$ cat src/rtl/eth_mac_swap_if.sv
// AXI-Stream byte channel shared by the receive and transmit sides of eth_mac_swap.
interface AXIS_IF;
    logic [7:0] tdata;
    logic       tvalid;
    logic       tready;
    logic       tlast;
    logic       tuser;

    modport Receiver (
        input  tdata,
        input  tvalid,
        input  tlast,
        input  tuser,
        output tready
    );

    modport Transmitter (
        output tdata,
        output tvalid,
        output tlast,
        output tuser,
        input  tready
    );
endinterface

$ cat src/rtl/eth_mac_swap.sv
// Swaps destination and source MAC addresses of each frame; frames of 12 bytes or fewer are
// dropped and counted as runts, all later bytes pass through combinationally.
module eth_mac_swap #(
    parameter int unsigned COUNT_WIDTH = 16
) (
    input  logic                   clk,
    input  logic                   reset,
    AXIS_IF.Receiver               rx_axis_if,
    AXIS_IF.Transmitter            tx_axis_if,
    output logic [COUNT_WIDTH-1:0] frame_count,
    output logic [COUNT_WIDTH-1:0] runt_count
);

    localparam int unsigned HdrLen = 12;
    localparam logic [3:0] IdxLast = 4'd11;
    localparam logic [3:0] MacLen = 4'd6;
    localparam logic [COUNT_WIDTH-1:0] CountOne = {{(COUNT_WIDTH-1){1'b0}}, 1'b1};

    typedef enum logic [1:0] {
        StCapture = 2'd0,
        StEmit    = 2'd1,
        StPass    = 2'd2
    } state_e;

    state_e                 state_q, state_d;
    logic [3:0]             idx_q, idx_d;
    logic [COUNT_WIDTH-1:0] frame_count_q, frame_count_d;
    logic [COUNT_WIDTH-1:0] runt_count_q, runt_count_d;
    logic [7:0]             hdr_q [HdrLen];
    logic                   hdr_we;
    logic [3:0]             emit_sel;

    // Source MAC (bytes 6..11) goes out first, then destination MAC (bytes 0..5).
    assign emit_sel = (idx_q < MacLen) ? (idx_q + MacLen) : (idx_q - MacLen);

    always_comb begin
        state_d            = state_q;
        idx_d              = idx_q;
        frame_count_d      = frame_count_q;
        runt_count_d       = runt_count_q;
        hdr_we             = 1'b0;
        rx_axis_if.tready  = 1'b0;
        tx_axis_if.tdata   = 8'h00;
        tx_axis_if.tvalid  = 1'b0;
        tx_axis_if.tlast   = 1'b0;
        tx_axis_if.tuser   = 1'b0;

        unique case (state_q)
            StCapture: begin
                rx_axis_if.tready = 1'b1;
                if (rx_axis_if.tvalid) begin
                    hdr_we = 1'b1;
                    if (rx_axis_if.tlast) begin
                        idx_d        = 4'd0;
                        runt_count_d = runt_count_q + CountOne;
                    end else if (idx_q == IdxLast) begin
                        idx_d   = 4'd0;
                        state_d = StEmit;
                    end else begin
                        idx_d = idx_q + 4'd1;
                    end
                end
            end
            StEmit: begin
                tx_axis_if.tvalid = 1'b1;
                tx_axis_if.tdata  = hdr_q[emit_sel];
                if (tx_axis_if.tready) begin
                    if (idx_q == IdxLast) begin
                        idx_d   = 4'd0;
                        state_d = StPass;
                    end else begin
                        idx_d = idx_q + 4'd1;
                    end
                end
            end
            StPass: begin
                tx_axis_if.tdata  = rx_axis_if.tdata;
                tx_axis_if.tvalid = rx_axis_if.tvalid;
                tx_axis_if.tlast  = rx_axis_if.tlast;
                tx_axis_if.tuser  = rx_axis_if.tuser;
                rx_axis_if.tready = tx_axis_if.tready;
                if (rx_axis_if.tvalid && tx_axis_if.tready && rx_axis_if.tlast) begin
                    state_d       = StCapture;
                    frame_count_d = frame_count_q + CountOne;
                end
            end
            default: begin
                state_d = StCapture;
                idx_d   = 4'd0;
            end
        endcase

        // Nothing may leave while reset is held, even if the state register is still mid-frame.
        if (reset) begin
            tx_axis_if.tvalid = 1'b0;
        end
    end

    always_ff @(posedge clk) begin
        if (reset) begin
            state_q       <= StCapture;
            idx_q         <= 4'd0;
            frame_count_q <= '0;
            runt_count_q  <= '0;
        end else begin
            state_q       <= state_d;
            idx_q         <= idx_d;
            frame_count_q <= frame_count_d;
            runt_count_q  <= runt_count_d;
        end
    end

    always_ff @(posedge clk) begin
        if (hdr_we && !reset) begin
            hdr_q[idx_q] <= rx_axis_if.tdata;
        end
    end

    assign frame_count = frame_count_q;
    assign runt_count  = runt_count_q;

endmodule
$ cat src/flat_wrapper.sv
// flat-port wrapper written by rule: the top's interface ports become plain ports
module eth_mac_swap_flat 
#(
    parameter int unsigned COUNT_WIDTH = 16
)
  (clk, reset, frame_count, runt_count, rx_axis_if_tdata, rx_axis_if_tvalid, rx_axis_if_tlast, rx_axis_if_tuser, rx_axis_if_tready, tx_axis_if_tdata, tx_axis_if_tvalid, tx_axis_if_tlast, tx_axis_if_tuser, tx_axis_if_tready);
  AXIS_IF rx_axis_if_i ();
  AXIS_IF tx_axis_if_i ();
  input  logic clk;
  input  logic reset;
  output logic [COUNT_WIDTH-1:0] frame_count;
  output logic [COUNT_WIDTH-1:0] runt_count;
  input wire logic [$bits(rx_axis_if_i.tdata)-1:0] rx_axis_if_tdata;
  input wire logic [$bits(rx_axis_if_i.tvalid)-1:0] rx_axis_if_tvalid;
  input wire logic [$bits(rx_axis_if_i.tlast)-1:0] rx_axis_if_tlast;
  input wire logic [$bits(rx_axis_if_i.tuser)-1:0] rx_axis_if_tuser;
  output wire logic [$bits(rx_axis_if_i.tready)-1:0] rx_axis_if_tready;
  output wire logic [$bits(tx_axis_if_i.tdata)-1:0] tx_axis_if_tdata;
  output wire logic [$bits(tx_axis_if_i.tvalid)-1:0] tx_axis_if_tvalid;
  output wire logic [$bits(tx_axis_if_i.tlast)-1:0] tx_axis_if_tlast;
  output wire logic [$bits(tx_axis_if_i.tuser)-1:0] tx_axis_if_tuser;
  input wire logic [$bits(tx_axis_if_i.tready)-1:0] tx_axis_if_tready;
  assign rx_axis_if_i.tdata = rx_axis_if_tdata;
  assign rx_axis_if_i.tvalid = rx_axis_if_tvalid;
  assign rx_axis_if_i.tlast = rx_axis_if_tlast;
  assign rx_axis_if_i.tuser = rx_axis_if_tuser;
  assign rx_axis_if_tready = rx_axis_if_i.tready;
  assign tx_axis_if_tdata = tx_axis_if_i.tdata;
  assign tx_axis_if_tvalid = tx_axis_if_i.tvalid;
  assign tx_axis_if_tlast = tx_axis_if_i.tlast;
  assign tx_axis_if_tuser = tx_axis_if_i.tuser;
  assign tx_axis_if_i.tready = tx_axis_if_tready;
  eth_mac_swap #(.COUNT_WIDTH(COUNT_WIDTH)) u_core (.clk(clk), .reset(reset), .rx_axis_if(rx_axis_if_i), .tx_axis_if(tx_axis_if_i), .frame_count(frame_count), .runt_count(runt_count));
endmodule
$ cat config.mk
export PLATFORM = asap7
export DESIGN_NAME = eth_mac_swap_flat
export DESIGN_NICKNAME = d
export VERILOG_FILES = /design/src/rtl/eth_mac_swap_if.sv /design/src/rtl/eth_mac_swap.sv /design/src/flat_wrapper.sv
export SDC_FILE = /design/constraint.sdc
export NUM_CORES = 1
export LEC_CHECK = 0
export BUFFER_PORTS_ARGS = -buffer_cell BUFx2_ASAP7_75t_R
export CORE_MARGIN = 1
export CORE_UTILIZATION = 53
export CORNER = BC
export CTS_CLUSTER_DIAMETER = 40
export CTS_CLUSTER_SIZE = 30
export DETAILED_ROUTE_END_ITERATION = 7
export PLACE_DENSITY = 0.78
export SLEW_MARGIN = 5
export SYNTH_ARGS = -nofsm -noshare
export SYNTH_HDL_FRONTEND = slang
export SYNTH_SLANG_ARGS = --single-unit
$ cat constraint.sdc
# times in ps, capacitances in fF
create_clock -name clk -period 310 [get_ports clk]
set_input_delay 77.5 -clock clk [delete_from_list [all_inputs] [get_ports clk]]
set_output_delay 77.5 -clock clk [all_outputs]
set_load 10 [all_outputs]
======== Yosys cells after proc, flatten, opt, wreduce, memory -nomap -nowiden ========
Memory sizes are Yosys's and may differ from the RTL's.
Index checks and enable logic that the tools add are counted.
storage, ports and cells
  bits in writable memories ............... 96
  memories kept ........................... 1
  output and inout port bits .............. 44
  register bits ........................... 38
  input port bits ......................... 14
  logic and storage cells ................. 53
operators by class
  multiplexer cells ....................... 23
  reductions and logical operators ........ 9
  add/sub/neg operators ................... 5
  bitwise gates (word level) .............. 1
  eq/ne operators ......................... 9
  magnitude comparators ................... 1
memories
  memory        depth  width  rd ports  clocked after Yosys merged registers in  wr ports  RTL line            text
  u_core.hdr_q  12     8      1         0                                        1         eth_mac_swap.sv:29  logic [7:0] hdr_q [HdrLen];
operators with widths
  kind                                                count
  adder 16 x 1 -> 16 bit, second input constant       2
  2-to-1 mux 4 bit                                    5
  case mux 8 bit (2 select lines)                     1
  2-to-1 mux 2 bit                                    6
  case mux 4 bit (3 select lines)                     1
  2-to-1 mux 1 bit                                    7
  != test 2 x 1 -> 1 bit, second input constant       3
  != test 2 bit, second input constant                3
  case mux 2 bit (3 select lines)                     1
  AND reduction 3 bit                                 2
  AND reduction 6 bit                                 1
  adder 4 x 1 -> 4 bit, second input constant         1
  adder 4 x 3 -> 4 bit, second input constant         1
  == test 4 bit, second input constant                1
  < comparator 4 x 3 -> 1 bit, second input constant  1
  case mux 1 bit (2 select lines)                     2
  subtractor 4 x 3 -> 4 bit, second input constant    1
  logical AND 1 bit                                   3
  == test 2 x 1 -> 1 bit, second input constant       1
  == test 2 bit, second input constant                1
  logical NOT 2 bit                                   1
  AND reduction 2 bit                                 1
  logical NOT 1 bit                                   1
  NOT 1 bit                                           1

======== Depth between registers and ports, before layout ========
Gate-level depths: netlist of run 1.
  word-level depth ........................ 5
  gate-level depth with buffers ........... 8
  gate-level depth less buffers ........... 5

======== Least setup slack after synthesis of run 1 ========
No wires, ideal clock.
  kind .................................... register to output
  start ................................... reg u_core.idx_q[1]
  end ..................................... out tx_axis_if_tdata[3]
  data required time ...................... 232.5 ps
  buffers on the path ..................... 3
  slack ................................... 27.3 ps
  cell stages (with the launch flop) ...... 8
  data arrival time ....................... 205.2 ps
  path through ............................ DFFHQNx1 BUFx6f BUFx2 BUFx2 NAND2x1 OA211x2 AO21x1 AO221x1
on the way
  cells in the longest elaborated chain, start to end .. 4
  elaborated cells on any way between the ends .. 6
  those cells by class .................... 2 x add/sub; 1 x order compare; 2 x mux; 1 x memory
RTL lines
  what                                               RTL line             text
  start, declared                                    eth_mac_swap.sv:26   logic [3:0] idx_q, idx_d;
  start signal, assigned                             eth_mac_swap.sv:107  idx_q <= idx_d;
  subtractor 4 x 3 -> 4 bit (tied with other cells)  eth_mac_swap.sv:34   assign emit_sel = (idx_q < MacLen) ? (idx_q + MacLen) : (idx_q - MacLen);
  2-to-1 mux 4 bit *                                 eth_mac_swap.sv:34
  memory (12 x 8 bit) *                              --
  case mux 8 bit (2 select lines) *                  eth_mac_swap.sv:48   unique case (state_q)
  end, declared                                      flat_wrapper.sv:18   output wire logic [$bits(tx_axis_if_i.tdata)-1:0] tx_axis_if_tdata;
Mark *: on every way between the ends. The rest lies on a longest branch, timed or not.

======== Final worst setup path of run 1 ========
  start ................................... reg u_core.idx_q[1]
  end ..................................... out tx_axis_if_tdata[6]
The elaborated chain is that of the path after synthesis.

==> results of run 1 <==
[per-stage QoR]
step           hold slack, ps  TNS [ps]  instances  util, %
3_3_place_gp             35.0         0        878     54.9
2_1_floorplan            34.0         0        771        -
5_1_grt                  27.5      -317        915     59.7
3_5_place_dp             36.0         0        878     54.9
4_1_cts                  27.2      -239        914     59.6
6_report                 28.8      -268        915     59.7
[worst max-delay path, delay by kind of cell (launching register included)]
family	cells	cell delay, ps
AOI/OAI and AO/OA	2	46
and+or+nand+nor	2	45
DFF	1	44
buffers and inverters	2	37
xor gates and xnor gates	1	30
[kinds of logic (layout without fill, tap and decap cells)]
logic type	Yosys count	in the layout	synth area share, %
AO/OA/AOI/OAI	187	187	20.5
XOR/XNOR	17	17	2.98
buffers and inverters	144	188	9.57
flip-flops	134	134	39.9
AND/OR/NAND/NOR	289	289	27.1
[area by class of cell]
type	count	area, sq um	area share, %
Multi-Input combinational cell	493	49.6	45.4
Inverter	83	3.70	3.39
Timing Repair Buffer	73	6.60	6.05
Tap cell	100	2.92	2.67
Clock buffer	26	6.25	5.73
Clock inverter	6	1.04	0.948
Sequential cell	134	39.1	35.8
[how the worst max path moves through the flow]
stage               startpoint  depth (start not counted)  slack, ps                  end
2_1_floorplan  u_core.idx_q[1]                          7         27  tx_axis_if_tdata[3]
3_3_place_gp   u_core.idx_q[1]                          6         18  tx_axis_if_tdata[6]
3_5_place_dp   u_core.idx_q[1]                          6         14  tx_axis_if_tdata[6]
4_1_cts        u_core.idx_q[1]                          7        -33  tx_axis_if_tdata[6]
5_1_grt        u_core.idx_q[1]                          7        -42  tx_axis_if_tdata[6]
6_report       u_core.idx_q[1]                          7        -37  tx_axis_if_tdata[6]
[placed cells by master, fill, tap and decap left out, types with 4 or more instances in the layout]
master	Yosys	layout
INVx1	81	80
BUFx3	23	10
OR2x2	19	19
OR3x1	31	31
AOI21x1	5	5
AO221x1	8	8
OA21x2	77	77
BUFx2	25	49
BUFx6f	7	9
OR5x1	9	9
OR3x2	4	4
BUFx24	0	5
AO21x2	6	7
BUFx10	0	16
OR4x1	12	12
OA211x2	42	42
DFFHQNx1	134	132
AND3x2	4	4
NAND2x1	130	130
OAI21x1	16	16
AND3x1	34	34
AO21x1	29	28
XNOR2x1	13	13
AND2x2	18	16
NOR2x1	17	17
AND2x4	4	6
[cells in the mapped netlist (5+ instances only)]
cell	instances
NOR2x1	17
AND3x1	34
OA21x2	77
BUFx2	25
BUFx4f	5
OA211x2	42
AOI21x1	5
INVx1	81
AO221x1	8
XNOR2x1	13
BUFx6f	7
DFFHQNx1	134
OR5x1	9
NAND2x1	130
OR2x2	19
OR4x1	12
OR3x1	31
AND2x2	18
OAI21x1	16
BUFx3	23
AO21x2	6
AO21x1	29
[registers in the layout, indices dropped and copies added, names as in the netlist]
register and cells:
u_core.frame_count 16, u_core.hdr_q 96, u_core.idx_q 4, u_core.runt_count 16, u_core.state_q 2
[power groups by stage]
stage / registers (mW) / logic (mW) / clock network, mW
after global placement: 0.744 / 0.136 / 0
after CTS: 0.723 / 0.140 / 0.894
after detailed placement: 0.744 / 0.137 / 0
after global routing: 0.724 / 0.147 / 0.917
after floorplan: 0.742 / 0.124 / 0
final: 0.723 / 0.141 / 0.890
[layer usage]
layer	wire length [um]	vias up	GRT usage (%)	part of all wire, %
M1	-	2612	-	-
M2	714	3628	21.7	37
M3	931	446	18.9	49
M4	223	50	3.33	12
M5	43	2	2.48	2.2
M6	1	0	0	0.052
M7	0	-	0	0
[what timing repair did]
action / CTS / global route
gates resized for setup: 31 / 4
cloned: 1 / 1
hold endpoints to repair: 0 / 0
setup buffers: 3 / 0
pin swaps: 14 / 0
endpoints found under the setup margin: 8 / 9
==> summary.txt, run 1 <==
Status
  • Status: finished with violations
  • Violations in the final reports: setup timing

Power and ir drop
  • Overall power: 1.75 mW
  • PwrDens: 16,100 mW/mm^2
  • Switching Share: 21.9%
  • P_int: 1.37 mW
  • Clk pwr share: 50.7%
  • Seq pwr share: 41.2%
  • Logic pwr share: 8.0%
  • Net Switching: 384 uW
  • Peak supply drop: 5.90 mV
  • Lkg Pwr: 78.3 nW

Worst hold path
  • Hold_sp: reset
  • Min-Delay Path Class: input pin to flop
  • Worst Hold Path EP: u_core.idx_q[2]
  • Hold Crit Depth: 2

Floorplanning
  • Ports: 58
  • Num rows: 50
  • Die width: 15.6 um
  • Initial Util: 53.5%
  • DIE AREA: 243 sq um
  • Core area: 183 sq um
  • Die Y: 15.6 um

Detailed routing
  • DR DRC count: 0
  • Avg WL per Cell: 2.09 um
  • Via density: 7.36
  • TritonRoute pass-1 iters: 4
  • Starting DRT DRC Count: 146
  • DR vias: 6,738
  • WL final: 1910 um
  • Antenna Nets Post-Route: 0

Setup path
  • Worst-case reg-to-reg path depth: 7
  • CP endpoint kind: output pin
  • Crit path max fanout: 8
  • Reg2reg end: u_core.hdr_q[9][1]
  • Setup Crit Path Kind: flop to output pin
  • Startpoint types: flop
  • Slowest cell on crit path: DFFHQNx2
  • R2R setup slack: 52 ps
  • Cell Chain, Critical Path: BUFx6f, XOR2x2, AOI21x1, OR3x1, AND3x1, AO221x1, BUFx6f
  • R2r startpoint: u_core.idx_q[1]
  • Data arrival, critical path: 269 ps
  • Critical Path Max Stage Delay: 44 ps
  • Worst EP required: 233 ps
  • Most frequent CP cell: BUFx6f

Synthesis
  • Seq/Total Area, Yosys: 39.9%
  • Post-Syn Instances: 771
  • Post-synth top area share: 39.9%
  • #FFs+latches synth: 134
  • Top_reg_cell synth: DFFHQNx1
  • Synthesized Nets: 785
  • Async S/R FF share, synth: 0%
  • Synthesized area: 97.9 sq um
  • Netlist cell types: 38
  • Mapped Avg Cell Area: 0.127 sq um
  • Yosys Warn Count: 1
  • Largest area contributor in the netlist: DFFHQNx1
  • Synth area leaders: DFFHQNx1 40%, NAND2x1 12%, OA21x2 8.0%

Finish
  • Fraction of layout instances using a drive strength above 1: 36.0%
  • Area grow syn2layout: 11.5%
  • Filler instances: 836
  • Nets: 816
  • Antenna diode count: 0
  • Final instance area: 109 sq um

Timing
  • Final Hold Viols: 0
  • Final period util: 112%
  • Least-Margin Pin Slew: 116 ps
  • Min cycle time layout: 347 ps
  • Final WS setup: -36.5 ps
  • Setup violators final: 8
  • FMAX: 2890 MHz
  • Worst slew margin: 63.7%
  • Final Max Slew Viols: 0
  • Clk_skew: 3.78 ps
  • RSZ-0062 raised after global routing: true

Place
  • DP HPWL: 1270 um
  • Placed cell area: 100 sq um
  • Gpl congestion: 0.591
  • PortBufs: 57
  • Worst slack at placement: 14.2 ps

Clock network
  • CTS H-tree lvls: 4
  • Clock Tree Buf Depth: 2
  • Num Clock Sinks: 134
  • Cts-stage hold buffer count: 0
  • TritonCTS clock tree: done
  • Clock root buffer: BUFx4
  • Clk pin slew, worst setup/hold paths: 12 ps
  • Num CTS Buffers: 17
  • Worst-Skew Late Latency: 62 ps

GRT
  • Total routing usage reported by global routing: 9.52%
  • Vias in the first global route: 6,060
  • Pin count of the biggest net entering global routing: 38
  • First-pass GRT wire length: 3000 um
  • Congestion Overflow GR: 0

Job
  • Max_cap viols: 0
(Power assumes the default switching activity.)
==> inputs of run 2 (changes only) <==
Settings changed: ABC_AREA set to 1, CAP_MARGIN set to 25.
==> summary.txt, run 2 <==
Status
  • Status: finished with violations (unchanged)
  • Violations in the final reports: setup timing (unchanged)

Finish
  • Most flop-heavy register: u_core.hdr_q (unchanged)
  • Fin util: 61.9% (was 59.7%)
  • Final instance area: 114 sq um (was 109 sq um)
  • Max FFs per register: 96 (unchanged)
  • Filler instances: 849 (was 836)
  • Most frequent cells in the layout: 130 x DFFHQNx1, 112 x NOR2x1, 105 x NAND2x1 (was 132 x DFFHQNx1, 130 x NAND2x1, 80 x INVx1)
  • Multi-input logic area: 53.4 sq um (was 49.6 sq um)
  • Area grow syn2layout: 14.1% (was 11.5%)
  • Nets: 853 (was 816)
  • Fraction of layout instances using a drive strength above 1: 28.9% (was 36.0%)
  • Register Area: 39.1 sq um (about the same)
  • Most common cell after layout, fill and taps aside: DFFHQNx1 (unchanged)
  • Antenna diode count: 0 (unchanged)

Setup path
  • Reg2reg end: u_core.hdr_q[7][4] (was u_core.hdr_q[9][1])
  • Data arrival, critical path: 250 ps (was 269 ps)
  • Startpoint types: flop (unchanged)
  • CP endpoint kind: output pin (unchanged)
  • Worst-case reg-to-reg path depth: 6 (was 7)
  • R2r startpoint: u_core.idx_q[2] (was u_core.idx_q[1])
  • Setup Crit Path Kind: flop to output pin (unchanged)
  • R2R setup slack: 60 ps (was 52 ps)
  • Crit path max fanout: 12 (was 8)
  • Worst EP required: 233 ps (about the same)
  • Crit. Startpoint: u_core.idx_q[0] (was u_core.idx_q[1])

Timing
  • Final WS setup: -17.1 ps (was -36.5 ps)
  • Min cycle time layout: 327 ps (was 347 ps)
  • Final Hold Viols: 0 (unchanged)
  • RSZ-0062 raised after global routing: true (unchanged)
  • FMAX: 3060 MHz (was 2890 MHz)
  • Worst slew margin: 62.9% (was 63.7%)
  • Least-Margin Pin Slew: 119 ps (was 116 ps)
  • Clk_skew: 4.11 ps (was 3.78 ps)
  • Final hold slack: 32.6 ps (was 28.8 ps)
  • Final Max Slew Viols: 0 (unchanged)
  • Fin Setup TNS: -127 ps (was -268 ps)
  • Final period util: 106% (was 112%)
  • Setup violators final: 8 (unchanged)

Place
  • PortBufs: 57 (unchanged)
  • DP HPWL: 1400 um (was 1270 um)
  • Gpl congestion: 0.586 (was 0.591)
  • Placed cell area: 105 sq um (was 100 sq um)

Clock network
  • Worst-Skew Late Latency: 63 ps (was 62 ps)
  • Clk pin slew, worst setup/hold paths: 13 ps (was 12 ps)
  • Num CTS Buffers: 17 (unchanged)
  • Cts-stage hold buffer count: 0 (unchanged)
  • TritonCTS clock tree: done (unchanged)
  • CTS H-tree lvls: 4 (unchanged)
  • Clock root buffer: BUFx4 (unchanged)
  • Clock Tree Buf Depth: 2 (unchanged)
  • Num Clock Sinks: 134 (unchanged)

Floorplanning
  • Core area: 184 sq um (was 183 sq um)
  • Die Y: 15.7 um (was 15.6 um)
  • DIE AREA: 248 sq um (was 243 sq um)
  • Initial Util: 54.3% (was 53.5%)
  • Die width: 15.7 um (was 15.6 um)
  • Num rows: 50 (unchanged)
  • Ports: 58 (unchanged)

Detailed routing
  • Avg WL per Cell: 2.11 um (was 2.09 um)
  • DR DRC count: 0 (unchanged)
  • TritonRoute pass-1 iters: 4 (unchanged)
  • WL final: 2010 um (was 1910 um)
  • Starting DRT DRC Count: 104 (was 146)
  • DR vias: 6,790 (was 6,738)
  • Via density: 7.13 (was 7.36)
  • Antenna Nets Post-Route: 0 (unchanged)

Power and ir drop
  • PwrDens: 17,000 mW/mm^2 (was 16,100 mW/mm^2)
  • Peak supply drop: 7.57 mV (was 5.90 mV)
  • Lkg Pwr: 73.4 nW (was 78.3 nW)

Synthesis
  • Largest area contributor in the netlist: DFFHQNx1 (unchanged)
  • Top_reg_cell synth: DFFHQNx1 (unchanged)
  • Synthesized area: 100 sq um (was 97.9 sq um)
  • Async S/R FF share, synth: 0% (unchanged)
  • Synthesized Nets: 793 (was 785)
  • #FFs+latches synth: 134 (unchanged)
  • Most frequent cells after synthesis: 134 x DFFHQNx1, 114 x NOR2x1, 106 x NAND2x1, 71 x INVx1, 67 x OA21x2 (was 134 x DFFHQNx1, 130 x NAND2x1, 81 x INVx1, 77 x OA21x2, 42 x OA211x2)
  • Yosys Warn Count: 1 (unchanged)
  • Seq/Total Area, Yosys: 39.0% (was 39.9%)
  • Synth area leaders: DFFHQNx1 39%, NOR2x1 10%, NAND2x1 9.3% (was DFFHQNx1 40%, NAND2x1 12%, OA21x2 8.0%)
  • Mapped Avg Cell Area: 0.128 sq um (was 0.127 sq um)
  • Netlist cell types: 32 (was 38)
  • Post-synth top area share: 39.0% (was 39.9%)
  • Count leader, synth: DFFHQNx1 (unchanged)
  • Post-Syn Instances: 779 (was 771)

Worst hold path
  • Hold Crit Depth: 2 (unchanged)
  • Worst Hold Path EP: u_core.state_q[1] (was u_core.idx_q[2])
  • Min-Delay Path Class: input pin to flop (unchanged)
  • Hold_sp: reset (unchanged)

GRT
  • Vias in the first global route: 6,390 (was 6,060)
  • Congestion Overflow GR: 0 (unchanged)
  • Total routing usage reported by global routing: 9.97% (was 9.52%)
  • Pin count of the biggest net entering global routing: 21 (was 38)
  • First-pass GRT wire length: 3180 um (was 3000 um)

Job
  • Max_cap viols: 0 (unchanged)
-- run 2: cell types whose count changed in the layout (fill, tap and decap cells not counted), sizes merged, moves of 12 or more --
cell,delta
OA211,-40
OR2,-19
NOR2,+101
AOI21,+16
NAND2,-12
OR3,-36
XNOR2,-16
OAI22,+33
AO21,+29
AND3,-16
-- run 2: layer usage --
layer | routed length [um] | up-vias | track usage [%]
M1 | - | 2669 | -
M7 | 0 | - | 0
M4 | 202 | 33 | 2.81
M2 | 800 | 3687 | 24.2
M5 | 27 | 0 | 1.61
M6 | 0 | 0 | 0
M3 | 976 | 401 | 19.8
-- run 2: per-stage QoR --
stage,power [mW],setup WS [ps],std cells
2_1_floorplan,1.12,27.9,779
3_3_place_gp,1.15,21.6,907
3_5_place_dp,1.16,17.3,907
4_1_cts,1.94,-12.5,950
5_1_grt,1.98,-24.1,952
6_report,1.94,-17.1,952
-- run 2: worst max path at each step --
stage | endpoint | depth (start not counted)
after global placement | tx_axis_if_tdata[1] | 7
after floorplan | tx_axis_if_tdata[3] | 8
after detailed placement | tx_axis_if_tdata[5] | 7
after CTS | tx_axis_if_tdata[5] | 8
final | tx_axis_if_tdata[3] | 8
after global routing | tx_axis_if_tdata[1] | 9
-- run 2: what timing repair did --
item | 4_1_cts | 5_1_grt
resized for setup | 49 | 4
setup buffers | 10 | 0
pin swaps | 22 | 8
setup endpoints to repair | 9 | 8
cloned | 1 | 2
-- run 2: kinds of logic after synthesis --
| family | Yosys count | synth area share (%) |
|---|---|---|
| XOR/XNOR | 1 | 0.160 |
| AO/OA/AOI/OAI | 233 | 26.0 |
| buffers and inverters | 126 | 7.80 |
| flip-flops | 134 | 39.0 |
| AND/OR/NAND/NOR | 285 | 27.0 |
-- run 2: area by class of cell --
class / instances / area share, %
clock buffers: 21 / 4.20
clock inverters: 11 / 1.75
inverters: 84 / 3.61
multi-input cells: 519 / 46.7
flip-flops and latches: 134 / 34.3
well taps: 100 / 2.55
repair buffers: 83 / 6.86
-- run 2: report_power, final --
| group | leakage (nW) | switching [mW] | internal, mW |
|---|---|---|---|
| Combinational | 48.2 | 0.156 | 0.155 |
| Clock | 5.60 | 0.318 | 0.469 |
| Sequential | 19.6 | 0.0616 | 0.780 |
-- run 2: worst max-delay path, stage by stage (launching register included) --
cell and delay, ps:
DFFHQNx2 54, BUFx3 20, NAND2x2 15, BUFx6f 21
OA22x2 20, NAND2x1 10, OAI21x1 12, OAI21x1 10
BUFx6f 18
==> inputs of run 3 (changes only) <==
Settings changed: PLACE_DENSITY 0.78 to 0.74.
==> summary.txt, run 3 (synthesized netlist as in run 2, its figures left out) <==
Detailed routing
  • Starting DRT DRC Count: 167 (was 104)
  • WL final: 2020 um (was 2010 um)
  • Avg WL per Cell: 2.13 um (was 2.11 um)
  • DR vias: 6,730 (was 6,790)
  • TritonRoute pass-1 iters: 3 (was 4)
  • DR DRC count: 0 (unchanged)
  • Antenna Nets Post-Route: 0 (unchanged)
  • Via density: 7.09 (was 7.13)

Floorplanning
  • Core area: 184 sq um (unchanged)
  • Ports: 58 (unchanged)
  • DIE AREA: 248 sq um (unchanged)
  • Initial Util: 54.3% (unchanged)
  • Num rows: 50 (unchanged)
  • Die Y: 15.7 um (unchanged)
  • Die width: 15.7 um (unchanged)

Setup path
  • Worst EP required: 233 ps (about the same)
  • Data arrival, critical path: 252 ps (was 250 ps)
  • Critical Path Max Stage Delay: 55 ps (was 54 ps)
  • Slowest cell on crit path: DFFHQNx2 (unchanged)
  • Startpoint types: flop (unchanged)
  • Crit path max fanout: 8 (was 12)
  • Most frequent CP cell: BUFx6f
  • CP endpoint kind: output pin (unchanged)
  • Cell Chain, Critical Path: BUFx6f, NAND2x2, BUFx6f, OAI22x1, NOR2x1, OAI21x1, NOR2x1, OAI21x1, BUFx6f (was BUFx3, NAND2x2, BUFx6f, OA22x2, NAND2x1, OAI21x1, OAI21x1, BUFx6f)
  • Setup Crit Path Kind: flop to output pin (unchanged)
  • Worst-case reg-to-reg path depth: 8 (was 6)

GRT
  • First-pass GRT wire length: 3190 um (was 3180 um)
  • Total routing usage reported by global routing: 10.1% (was 9.97%)
  • GRT M2 Usage: 23.7% (was 24.2%)
  • M4 Use GR: 2.89% (was 2.81%)
  • Congestion Overflow GR: 0 (unchanged)
  • M3 usage: 20.7% (was 19.8%)
  • Vias in the first global route: 6,391 (was 6,390)
  • Pin count of the biggest net entering global routing: 26 (was 21)
  • GRT busiest layer: M2 (unchanged)

Finish
  • Most flop-heavy register: u_core.hdr_q (unchanged)
  • Filler instances: 905 (was 849)
  • Most frequent cells in the layout: 129 x DFFHQNx1, 113 x NOR2x1, 105 x NAND2x1 (was 130 x DFFHQNx1, 112 x NOR2x1, 105 x NAND2x1)
  • Post-route insts no fill: 949 (was 952)
  • Fraction of layout instances using a drive strength above 1: 28.6% (was 28.9%)
  • Max FFs per register: 96 (unchanged)
  • Most common cell after layout, fill and taps aside: DFFHQNx1 (unchanged)
  • Register Area: 39.1 sq um (about the same)
  • Nets: 850 (was 853)
  • Multi-input logic area: 53.3 sq um (was 53.4 sq um)
  • Antenna diode count: 0 (unchanged)
  • Final instance area: 113 sq um (was 114 sq um)
  • Area grow syn2layout: 12.6% (was 14.1%)

Clock network
  • Num CTS Buffers: 17 (unchanged)
  • Clock Tree Buf Depth: 2 (unchanged)
  • CTS H-tree lvls: 4 (unchanged)
  • Worst-Skew Late Latency: 63 ps (about the same)
  • Clock root buffer: BUFx4 (unchanged)
  • Clk pin slew, worst setup/hold paths: 12 ps (was 13 ps)
  • Num Clock Sinks: 134 (unchanged)
  • TritonCTS clock tree: done (unchanged)

Timing
  • Final Hold Viols: 0 (unchanged)
  • FMAX: 3030 MHz (was 3060 MHz)
  • Final WS setup: -20.0 ps (was -17.1 ps)
  • Final period util: 106% (about the same)
  • Final Max Slew Viols: 0 (unchanged)
  • Min cycle time layout: 330 ps (was 327 ps)
  • Least-Margin Pin Slew: 124 ps (was 119 ps)
  • RSZ-0062 raised after global routing: true (unchanged)
  • Clk_skew: 3.86 ps (was 4.11 ps)
  • Setup violators final: 8 (unchanged)
  • Worst slew margin: 61.2% (was 62.9%)

Place
  • Worst slack at placement: 22.4 ps (was 17.3 ps)
  • Gpl congestion: 0.595 (was 0.586)
  • Placed cell area: 105 sq um (about the same)
  • Cell Count Post-Placement: 907 (unchanged)
  • PortBufs: 57 (unchanged)
  • DP HPWL: 1450 um (was 1400 um)

Worst hold path
  • Hold Crit Depth: 2 (unchanged)
  • Min-Delay Path Class: input pin to flop (unchanged)

Power and ir drop
  • Overall power: 1.87 mW (was 1.94 mW)
  • PwrDens: 16,600 mW/mm^2 (was 17,000 mW/mm^2)
  • Lkg Pwr: 72.8 nW (was 73.4 nW)
  • Peak supply drop: 5.16 mV (was 7.57 mV)

Status
  • Violations in the final reports: setup timing (unchanged)
  • Status: finished with violations (unchanged)

Job
  • Max_cap viols: 0 (unchanged)
run 3: worst paths after layout:
kind                          from                      to  slack, ps
min                          reset  u_core.frame_count[15]         33
max reg2reg        u_core.idx_q[1]      u_core.hdr_q[9][2]         60
max                u_core.idx_q[0]     tx_axis_if_tdata[1]        -20
min reg2reg  u_core.frame_count[5]   u_core.frame_count[5]         40
run 3: per-stage QoR:
| step | hold WS, ps | utilization [%] | TNS, ps |
|---|---|---|---|
| floorplan | 38.0 | - | 0 |
| global placement | 39.1 | 56.8 | 0 |
| detailed placement | 39.8 | 56.8 | 0 |
| CTS | 31.8 | 60.7 | -138 |
| global route | 31.6 | 61.1 | -196 |
| finish | 33.5 | 61.1 | -140 |
run 3: timing repair:
item / 4_1_cts / 5_1_grt
hold endpoints to repair: 0 / 0
pin swaps: 13 / 12
gates resized for setup: 44 / 10
setup endpoints to repair: 9 / 9
gates cloned: 2 / 1
hold buffers: 0 / 0
setup buffers: 5 / 2
run 3: area by class of cell:
| type | count | share of cell area (%) |
|---|---|---|
| clock buffer | 24 | 4.23 |
| clock inverter | 8 | 0.621 |
| inverter | 84 | 3.65 |
| multi-input combinational | 519 | 47.3 |
| sequential | 134 | 34.8 |
| tap | 100 | 2.59 |
| timing repair buffer | 80 | 6.82 |
run 3: critical path, delay by kind of cell, from the launching register on:
| kind | cells | cell delay (ps) |
|---|---|---|
| buf+inv | 3 | 55 |
| flops | 1 | 55 |
| compound gates | 3 | 38 |
| simple gates | 3 | 36 |
run 3: power breakdown:
| part | internal, mW | switching (mW) |
|---|---|---|
| combinational | 0.153 | 0.154 |
| sequential | 0.780 | 0.0610 |
| clock | 0.444 | 0.281 |
| total | 1.38 | 0.497 |
run 3: metal layers:
layer / vias up / wire length, um
M2: 3695 / 800
M4: 38 / 184
M1: 2663 / -
M3: 334 / 1000
M7: - / 0
M6: 0 / 0
M5: 0 / 29
